`src/rtl/sync_fifo_param.sv`:
```
// Single-clock FIFO with counter-based occupancy, registered read port,
// almost-full/almost-empty thresholds and sticky overflow/underflow flags.
module sync_fifo_param #(
    parameter int WIDTH    = 32,
    parameter int ADDR_W   = 2,
    parameter int AF_LEVEL = (1 << ADDR_W) - 1,
    parameter int AE_LEVEL = 1
) (
    input  logic              clk,
    input  logic              rst,
    input  logic              push,
    input  logic [WIDTH-1:0]  in_data,
    input  logic              pop,
    input  logic              clr_err,
    output logic [WIDTH-1:0]  out_data,
    output logic              out_valid,
    output logic [ADDR_W:0]   count,
    output logic              full,
    output logic              empty,
    output logic              almost_full,
    output logic              almost_empty,
    output logic              overflow,
    output logic              underflow
);
    localparam int DEPTH = 1 << ADDR_W;
    localparam logic [ADDR_W:0] DEPTH_C = (ADDR_W+1)'(DEPTH);
    localparam logic [ADDR_W:0] AF_C    = (ADDR_W+1)'(AF_LEVEL);
    localparam logic [ADDR_W:0] AE_C    = (ADDR_W+1)'(AE_LEVEL);

    logic [WIDTH-1:0]  mem [DEPTH];
    logic [ADDR_W-1:0] head_q, head_d;
    logic [ADDR_W-1:0] tail_q, tail_d;
    logic [ADDR_W:0]   count_q, count_d;
    logic [WIDTH-1:0]  out_data_q, out_data_d;
    logic              out_valid_q, out_valid_d;
    logic              overflow_q, overflow_d;
    logic              underflow_q, underflow_d;
    logic              push_ok, pop_ok;

    // Acceptance looks only at the registered count, so no input reaches an output combinationally.
    assign full    = (count_q == DEPTH_C);
    assign empty   = (count_q == '0);
    assign pop_ok  = pop && !empty;
    assign push_ok = push && (!full || pop_ok);

    always_comb begin
        head_d      = head_q;
        tail_d      = tail_q;
        count_d     = count_q;
        out_data_d  = out_data_q;
        out_valid_d = 1'b0;
        overflow_d  = overflow_q;
        underflow_d = underflow_q;

        if (push_ok) begin
            tail_d = tail_q + 1'b1;
        end
        if (pop_ok) begin
            head_d      = head_q + 1'b1;
            out_data_d  = mem[head_q];
            out_valid_d = 1'b1;
        end
        case ({push_ok, pop_ok})
            2'b10:   count_d = count_q + 1'b1;
            2'b01:   count_d = count_q - 1'b1;
            default: count_d = count_q;
        endcase

        // A new error event in the same cycle as clr_err keeps the flag set.
        if (clr_err) begin
            overflow_d  = 1'b0;
            underflow_d = 1'b0;
        end
        if (push && !push_ok) begin
            overflow_d = 1'b1;
        end
        if (pop && empty) begin
            underflow_d = 1'b1;
        end
    end

    always_ff @(posedge clk) begin
        if (push_ok) begin
            mem[tail_q] <= in_data;
        end
    end

    always_ff @(posedge clk or negedge rst) begin
        if (!rst) begin
            head_q      <= '0;
            tail_q      <= '0;
            count_q     <= '0;
            out_data_q  <= '0;
            out_valid_q <= 1'b0;
            overflow_q  <= 1'b0;
            underflow_q <= 1'b0;
        end else begin
            head_q      <= head_d;
            tail_q      <= tail_d;
            count_q     <= count_d;
            out_data_q  <= out_data_d;
            out_valid_q <= out_valid_d;
            overflow_q  <= overflow_d;
            underflow_q <= underflow_d;
        end
    end

    assign out_data     = out_data_q;
    assign out_valid    = out_valid_q;
    assign count        = count_q;
    assign almost_full  = (count_q >= AF_C);
    assign almost_empty = (count_q <= AE_C);
    assign overflow     = overflow_q;
    assign underflow    = underflow_q;

endmodule

```
`config.mk`:
```
export PLATFORM = ihp-sg13g2
export DESIGN_NAME = sync_fifo_param
export DESIGN_NICKNAME = d
export VERILOG_FILES = /design/src/rtl/sync_fifo_param.sv
export SDC_FILE = /design/constraint.sdc
export NUM_CORES = 1
export LEC_CHECK = 0
export BUFFER_PORTS_ARGS = -buffer_cell sg13g2_buf_2
export CAP_MARGIN = 30
export CORE_MARGIN = 24
export CORE_UTILIZATION = 30
export CTS_CLUSTER_DIAMETER = 30
export DETAILED_ROUTE_END_ITERATION = 8
export SYNTH_ARGS = -nofsm -noshare
export SYNTH_HDL_FRONTEND = slang
export SYNTH_SLANG_ARGS = --single-unit
export TNS_END_PERCENT = 30
```
`constraint.sdc`:
```
create_clock -name clk -period 1.2 [get_ports clk]
set_clock_uncertainty 0.05 [all_clocks]
set_input_delay 0.24 -clock clk [delete_from_list [all_inputs] [get_ports clk]]
set_output_delay 0.24 -clock clk [all_outputs]
set_load 0.02 [all_outputs]
```
==> results.toml, run 1 <==
[finish]
antenna_cells = 0
layout-drive-gt1-share = 0.242
seqCellArea_mm2 = 0.00833
multiInputGateArea_mm2 = 0.00459
area_growth_syn_to_layout_pct = 26.5
final_util = 0.385
fillers = 2693
final_nets = 793
stdcell_count = 764

[floorplanning]
tap_cells = 0
rows = 56
die_area_mm2 = 0.0690
coreArea_mm2 = 0.0454
start_util = 0.304
die_y_um = 263
io_pins = 79
die_x_um = 263

[placement]
dp_cells = 670
dp_hpwl_um = 16700
post-place-ws_ns = -0.0282
place.gp.congestion = 0.503
numPortBuffers = 78

[synth]
synth-seq-cells = 170
synthMuxAreaShare = 0.300
synthCells = 444
synth_compound_area_frac = 0.00630
synth.area.top_cells = "dfrbpq_1 (60%), mux2_1 (21%), mux4_1 (8.8%)"
postSynthAreaPerCell_um2 = 31.1
yosys-top-cells-count = "dfrbpq_1 (170), mux2_1 (159), mux4_1 (32)"
yosysTopAreaCellShare = 0.603
post-synth-top-count-cell = "dfrbpq_1"
synth_ff_type = "dfrbpq_1"
synthXorXnorAreaFrac = 0.00420
ys_warn_count = 1
synth_comb_area_leader = "multiplexers"
synth_top_area_cell = "dfrbpq_1"
synth_cell_types = 29
ys_seq_area_frac = 0.603
synthSimpleGateAreaFrac = 0.0201
syn-cell-area_mm2 = 0.0138

[clocking]
cts.sinks = 170
cts_tree = "done"
cts_buffers = 49
clk_path_buf_depth = 3
clock_latency_ns = 0.38
cts_htree_levels = 5
cts-root-buf = "buf_8"
clk_pin_slew_ns = 0.03

[sta]
hold_ws_ns = 0.0302
maxSlewHeadroom = 0.898
finalMaxSlewViolations = 0
rsz0062_at_grt = "true"
setup_slack_ns = -0.00744
max_freq_mhz = 828
fin_crit_sh = 1.01
timing.final.crit_period_ns = 1.21
setup_violations = 1
drv_fanout = 1
hold_viol_final = 0
tightest_slew_ns = 0.256

[critical_path]
required_ns = 0.91
crit_arrival_ns = 0.92
critPathMaxFanout = 4
crit_path_end_kind = "primary output"
cpMaxStageDelayCell = "dfrbpq_2"
start_kind = "flop"
slowest_delay_ns = 0.21
path_cells = "nor2_2 -> buf_2 -> nand2_2 -> inv_2 -> buf_8"
critPathKind = "flop to primary output"

[grt]
grt_max_degree = 17
grt_pass1_wl_um = 34700
grt_pass1_vias = 4737
grt-ovfl-total = 0
grt_usage = 0.0449
antenna_found_initial = 0

[drt]
remaining_drc_errors = 0
vias_per_cell = 5.49
drtPass1Iterations = 4
antenna_left = 0
drt_iter0_markers = 137
vias = 4194
routedWlPerCell_um = 30.4
drt_wl_total_um = 23200

[job]
drv_cap = 0

[pwr]
seq_power_share = 0.496
leakage_nw = 1890
power_frac_clock = 0.230
swShare = 0.210
power_density_mw_per_mm2 = 1460
peakVddDrop_mv = 14.5
p_comb_frac = 0.274
switching_power_mw = 5.34
p_int_mw = 20.1

[outcome]
status = "complete, but fails checks"
failed_checks = "max-fanout violations, negative setup slack"

[min_path]
holdCritPathClass = "primary input to flop"
==> registers in the layout, summed over array words and instances, names as in the netlist <==
name and flops:
count 3, underflow 1, out_valid 1, overflow 1
head_q 2, out_data 32, tail_q 2, mem 128
==> metrics by stage <==
stage | setup TNS, ns | power, mW | instance area, µm²
final | -0.00744 | 25.4 | 17500
after global routing | -2.31 | 26.6 | 17500
after CTS | -0.0623 | 25.4 | 17000
after detailed placement | -0.608 | 19.3 | 15400
after global placement | -0.0601 | 19.2 | 15400
after floorplan | 0 | 17.7 | 14700
==> logic make-up (layout without fill, tap and decap cells) <==
group	count (synthesis)	count (layout)
AND/OR/NAND/NOR	29	29
flip-flops	170	170
buffers and inverters	38	231
XOR/XNOR	4	4
AO/OA/AOI/OAI	9	9
multiplexers	193	193
other	1	128
==> power by group through the flow <==
stage / clock, mW / combinational (mW) / sequential, mW
after floorplan: 0 / 5.04 / 12.7
after global placement: 0 / 6.55 / 12.7
after detailed placement: 0 / 6.59 / 12.7
after CTS: 5.92 / 6.76 / 12.7
after global routing: 6.19 / 7.49 / 12.9
final: 5.85 / 6.96 / 12.6
==> final timing paths <==
kind | startpoint | end | slack, ns | cells past startpoint
max | count[1]$_DFFE_PN0P_ | full | -0.007 | 5
min | pop | underflow$_DFFE_PN0P_ | 0.03 | 3
max reg2reg | count[1]$_DFFE_PN0P_ | mem[0][24]$_DFFE_PP_ | 0.03 | 7
min reg2reg | overflow$_DFFE_PN0P_ | overflow$_DFFE_PN0P_ | 0.24 | 2
max in group asynchronous | rst | out_data[1]$_DFFE_PN0P_ | 0.67 | 2
min in group asynchronous | rst | out_data[24]$_DFFE_PN0P_ | 0.09 | 1
==> cells in the final DEF, fill, tap and decap left out, types with 4 or more instances in the layout <==
master and count:
inv_1 14, dlygate4sd3_1 8, buf_8 55, o21ai_1 4, buf_1 38, buf_16 21
mux2_1 159, buf_4 8, mux4_1 32, dfrbpq_1 167, nor2_1 4, tiehi 128
nand2_1 4, buf_2 86
==> timing repair <==
action	CTS	global route
hold endpoints to repair	0	23
pin swaps	2	7
hold buffers	0	8
setup buffers	10	19
resized for setup	9	25
endpoints found under the setup margin	4	102
==> critical path, delay by kind of cell (launching register included) <==
kind | cells | cell delay (ns)
buffers and inverters | 3 | 0.20
AND/OR/NAND/NOR | 2 | 0.14
flip-flops | 1 | 0.21
==> routing by layer <==
layer | wire length [µm] | GRT usage | vias to the layer above | share of wire
Metal1 | - | - | 2308 | -
Metal2 | 12200 | 0.105 | 1865 | 0.53
Metal3 | 10900 | 0.0773 | 21 | 0.47
Metal4 | 97 | 0 | 0 | 0.0042
Metal5 | 0 | 0 | - | 0
==> cell type report <==
cell class | instances | area share
multi-input combinational | 235 | 0.262
timing repair buffer | 167 | 0.117
sequential | 170 | 0.477
inverter | 5 | 0.00166
clock inverter | 10 | 0.00311
clock buffer | 49 | 0.0860
tie | 128 | 0.0531
(Power assumes the default switching activity.)
==> run 2, diff against run 1 <==
--- a/config.mk
+++ b/config.mk
@@ -11,6 +11,7 @@
 export CORE_UTILIZATION = 30
 export CTS_CLUSTER_DIAMETER = 30
 export DETAILED_ROUTE_END_ITERATION = 8
+export REMOVE_ABC_BUFFERS = 1
 export SYNTH_ARGS = -nofsm -noshare
 export SYNTH_HDL_FRONTEND = slang
 export SYNTH_SLANG_ARGS = --single-unit
==> results.toml, run 2 (synthesis results as in run 1) <==
[critical_path]
crit_arrival_ns = 0.87
path_buf_inv = 2
critPathKind = "flop to primary output"
r2r_cells = 6
cpMaxStageDelayCell = "dfrbpq_2"
path_cells = "nor2_2 -> nand2_2 -> inv_2 -> buf_8"
reg2reg_slack_ns = 0.06
cp_top_family = "flip-flops"
r2r-start = "count[2]$_DFFE_PN0P_"
slowest_delay_ns = 0.21
start_kind = "flop"
critPathMaxFanout = 4
startpoint = "count[1]$_DFFE_PN0P_"
crit_end = "full"
required_ns = 0.91
rr_endpoint = "mem[3][4]$_DFFE_PP_"
crit_cells = 4
crit_path_end_kind = "primary output"

[clocking]
cts_tree = "done"
cts_buffers = 49
cts.sinks = 170
cts-root-buf = "buf_8"
clk_pin_slew_ns = 0.03
clock_latency_ns = 0.37
cts_htree_levels = 5
clk_path_buf_depth = 3

[grt]
antenna_found_initial = 0
grt_usage = 0.0456
grt-ovfl-total = 0
grt_pass1_vias = 4723
grt_pass1_wl_um = 35000
grt_max_degree = 17

[placement]
place.gp.congestion = 0.506
numPortBuffers = 78
dpl_cell_area_mm2 = 0.0154
dp_hpwl_um = 17100
post-place-ws_ns = -0.0123

[floorplanning]
die_x_um = 263
start_util = 0.304
rows = 56
die_y_um = 263
coreArea_mm2 = 0.0454
tap_cells = 0
die_area_mm2 = 0.0690
io_pins = 79

[finish]
layout_commonest_cell = "dfrbpq_1"
layout-drive-gt1-share = 0.249
most-common-layout-cells = "dfrbpq_1 (166), mux2_1 (159), tiehi (128)"
post-route-cell-area_mm2 = 0.0174
antenna_cells = 0
largest_register_ffs = 128
top_register = "mem"
area_growth_syn_to_layout_pct = 25.5
fillers = 2695
seqCellArea_mm2 = 0.00834
multiInputGateArea_mm2 = 0.00458
final_nets = 784

[sta]
rsz0062_at_grt = "true"
hold_ws_ns = 0.0324
hold_viol_final = 0
tightest_slew_ns = 0.194
setup_slack_ns = 0.0362
fin_tns_setup_ns = 0
finalMaxSlewViolations = 0
setup_violations = 0
maxSlewHeadroom = 0.923
fin_crit_sh = 0.970
drv_fanout = 1
max_freq_mhz = 859
timing.final.crit_period_ns = 1.16

[drt]
wl_metal3_um = 11200
vias_per_cell = 5.48
wl_metal4_um = 5
drt_wl_total_um = 23300
routedWlPerCell_um = 30.8
vias = 4141
remaining_drc_errors = 0
drt_iter0_markers = 127
drtPass1Iterations = 4
metal2_length_um = 12000
antenna_left = 0

[pwr]
power_mw = 25.2
power_density_mw_per_mm2 = 1450
leakage_nw = 1900
peakVddDrop_mv = 15.3

[outcome]
status = "complete, but fails checks"
failed_checks = "max-fanout violations"

[min_path]
holdCritPathClass = "primary input to flop"

[job]
drv_cap = 0
run 2: cell count changes in the layout (fill, tap and decap cells not counted):
cell	before	now
buf_1	38	23
buf_16	21	16
buf_8	55	60
buf_4	8	12
dlygate4sd3_1	8	10
a21oi_1	2	3
a21oi_2	1	0
dfrbpq_1	167	166
dfrbpq_2	3	4
nor2b_1	1	2
nor2b_2	2	1
run 2: area by class of cell:
cell class              instances  share of cell area
tie cells                     128              0.0535
inverters                       5             0.00167
flip-flops and latches        170               0.480
clock buffers                  49              0.0867
multi-input cells             235               0.264
clock inverters                10             0.00314
repair buffers                158               0.111
run 2: timing repair:
action	in CTS	in global routing
setup buffers	4	6
setup endpoints to repair	6	37
hold buffers	1	9
gates resized for setup	17	9
hold endpoints to repair	1	15
pin swaps	3	4
run 2: power by group:
group / internal [mW] / total [mW] / switching [mW]
registers: 11.6 / 12.6 / 0.976
clock network: 3.98 / 5.86 / 1.88
logic: 4.32 / 6.74 / 2.41
run 2: worst min path at each step:
stage / end / start / slack, ns / cells past startpoint
floorplan: tail_q[1]$_DFFE_PN0P_ / tail_q[1]$_DFFE_PN0P_ / 0.23 / 1
global placement: overflow$_DFFE_PN0P_ / overflow$_DFFE_PN0P_ / 0.23 / 2
detailed placement: overflow$_DFFE_PN0P_ / overflow$_DFFE_PN0P_ / 0.23 / 2
CTS: mem[2][5]$_DFFE_PP_ / in_data[5] / 0.006 / 2
global route: mem[2][5]$_DFFE_PP_ / in_data[5] / 0.001 / 2
finish: mem[2][5]$_DFFE_PP_ / in_data[5] / 0.03 / 2
run 2: metrics by stage:
step                 util  std cells
global placement    0.340        676
finish              0.382        755
global route        0.382        755
floorplan               -        538
CTS                 0.377        740
detailed placement  0.340        676
run 2: worst register-to-register path: cells and delay by family, from the launching register on:
kind          cells  stage delay [ns]
buf+inv           2             0.27
flops             1             0.20
mux               1             0.16
simple gates      3             0.33
run 2: layer usage:
layer / vias up / global-route usage / share of wire
Metal1: 2293 / - / -
Metal2: 1844 / 0.103 / 0.52
Metal3: 4 / 0.0816 / 0.48
Metal4: 0 / 0 / 0.00021
Metal5: - / 0 / 0
==> run 3, diff against run 2 <==
--- a/config.mk
+++ b/config.mk
@@ -9,6 +9,7 @@
 export CAP_MARGIN = 30
 export CORE_MARGIN = 24
 export CORE_UTILIZATION = 30
+export CTS_BUF_LIST = sg13g2_buf_4
 export CTS_CLUSTER_DIAMETER = 30
 export DETAILED_ROUTE_END_ITERATION = 8
 export REMOVE_ABC_BUFFERS = 1
==> constraint.sdc (replaced) <==
create_clock -name clk -period 1.05 [get_ports clk]
set_clock_uncertainty 0.05 [all_clocks]
set_input_delay 0.21 -clock clk [delete_from_list [all_inputs] [get_ports clk]]
set_output_delay 0.21 -clock clk [all_outputs]
set_load 0.02 [all_outputs]
==> results.toml, run 3 (synthesis results as in run 1) <==
[drt]
routedWlPerCell_um = 29.6
antenna_left = 0
drtPass1Iterations = 4
vias = 4223
remaining_drc_errors = 0
drt_wl_total_um = 23600
drt_iter0_markers = 144
vias_per_cell = 5.30

[grt]
grt_pass1_vias = 4909
grt_max_degree = 17
grt-ovfl-total = 0
grt_usage = 0.0464
grt_pass1_wl_um = 36000
antenna_found_initial = 0

[finish]
stdcell_count = 797
layout-drive-gt1-share = 0.266
seqCellArea_mm2 = 0.00834
most-common-layout-cells = "dfrbpq_1 (163), mux2_1 (159), tiehi (128)"
layout_commonest_cell = "dfrbpq_1"
multiInputGateArea_mm2 = 0.00459
fillers = 2678
antenna_cells = 0
final_nets = 826
largest_register_ffs = 128
area_growth_syn_to_layout_pct = 27.4
top_register = "mem"

[sta]
hold_ws_ns = 0.0615
fin_crit_sh = 1.14
finalMaxSlewViolations = 0
setup_slack_ns = -0.146
maxSlewHeadroom = 0.906
fin_tns_setup_ns = -3.33
setup_violations = 112
drv_fanout = 1
tightest_slew_ns = 0.237
timing.final.crit_period_ns = 1.20
rsz0062_at_grt = "true"
max_freq_mhz = 836
hold_viol_final = 0

[critical_path]
crit_top_cell = "buf_8"
startpoint = "count[0]$_DFFE_PN0P_"
start_kind = "flop"
rr_endpoint = "mem[1][12]$_DFFE_PP_"
critPathMaxFanout = 2
required_ns = 0.79
r2r-start = "count[1]$_DFFE_PN0P_"
slowest_delay_ns = 0.20
critPathKind = "flop to primary output"
cpMaxStageDelayCell = "dfrbpq_2"
r2r_cells = 7
reg2reg_slack_ns = -0.06
crit_path_end_kind = "primary output"
path_cells = "buf_8 -> nor3_2 -> buf_2 -> buf_8"
crit_arrival_ns = 0.94

[pwr]
p_int_mw = 20.7
swShare = 0.215
power_density_mw_per_mm2 = 1500
seq_power_share = 0.544
p_comb_frac = 0.328
switching_power_mw = 5.67
power_frac_clock = 0.127
leakage_nw = 1880
peakVddDrop_mv = 23.4

[clocking]
cts_buffers = 49
cts_tree = "done"
clk_pin_slew_ns = 0.04
cts-root-buf = "buf_4"
cts.sinks = 170
clk_path_buf_depth = 3
clock_latency_ns = 0.39
cts_htree_levels = 5

[placement]
place.gp.congestion = 0.509
numPortBuffers = 78
dp_cells = 690
dp_hpwl_um = 17300

[floorplanning]
die_area_mm2 = 0.0690
start_util = 0.304
rows = 56
coreArea_mm2 = 0.0454
die_x_um = 263
tap_cells = 0
die_y_um = 263
io_pins = 79

[min_path]
holdCritPathClass = "primary input to async pin"

[outcome]
status = "complete, but fails checks"
failed_checks = "max-fanout violations, negative setup slack"

[job]
drv_cap = 0
[run 3: cell count changes in the layout (fill, tap and decap cells not counted), moves of 3 or more]
cell	previous run	this run
buf_4	12	55
buf_8	60	35
dlygate4sd3_1	10	34
buf_2	86	92
buf_16	16	11
dfrbpq_1	166	163
dfrbpq_2	4	7
[run 3: worst max-delay path by stage]
stage	endpoint	slack, ns
after floorplan	mem[0][24]$_DFFE_PP_	-1.33
after global placement	mem[2][14]$_DFFE_PP_	-0.08
after detailed placement	mem[2][20]$_DFFE_PP_	-0.09
after CTS	almost_full	-0.17
after global routing	empty	-0.23
final	empty	-0.15
[run 3: power groups by stage]
| stage | clock (mW) | combinational (mW) | sequential [mW] |
|---|---|---|---|
| floorplan | 0 | 5.00 | 14.8 |
| global placement | 0 | 7.92 | 14.4 |
| detailed placement | 0 | 8.00 | 14.5 |
| CTS | 3.46 | 8.58 | 14.4 |
| global route | 3.78 | 9.31 | 14.6 |
| finish | 3.36 | 8.67 | 14.4 |
[run 3: final cells by class]
class	count	share of cell area
flip-flops and latches	170	0.474
clock buffers	49	0.0404
repair buffers	200	0.168
tie cells	128	0.0527
clock inverters	10	0.00309
inverters	5	0.00165
multi-input cells	235	0.260
[run 3: per-stage QoR]
step	cell area (µm²)	worst slack (ns)	utilization	total power, mW
finish	17600	-0.146	0.388	26.4
global route	17600	-0.234	0.388	27.7
CTS	17400	-0.174	0.383	26.4
detailed placement	15700	-0.0909	0.346	22.5
global placement	15700	-0.0820	0.346	22.4
floorplan	13900	-1.33	-	19.8
[run 3: critical path: cells and delay by family (launching register included)]
kind / cells / cell delay (ns)
AND/OR/NAND/NOR: 1 / 0.09
buffers and inverters: 3 / 0.26
flip-flops: 1 / 0.20
[run 3: repair_timing]
item	CTS	global route
endpoints found under the setup margin	125	168
gates cloned	0	0
pin swaps	8	3
gates resized for setup	40	20
hold buffers	34	0
endpoints found under the hold margin	131	0
setup buffers	8	7
[run 3: layer usage]
layer	wire [µm]	track usage	vias to the layer above
Metal1	-	-	2371
Metal2	11900	0.103	1845
Metal3	11700	0.0840	7
Metal4	47	0	0
Metal5	0	0	-
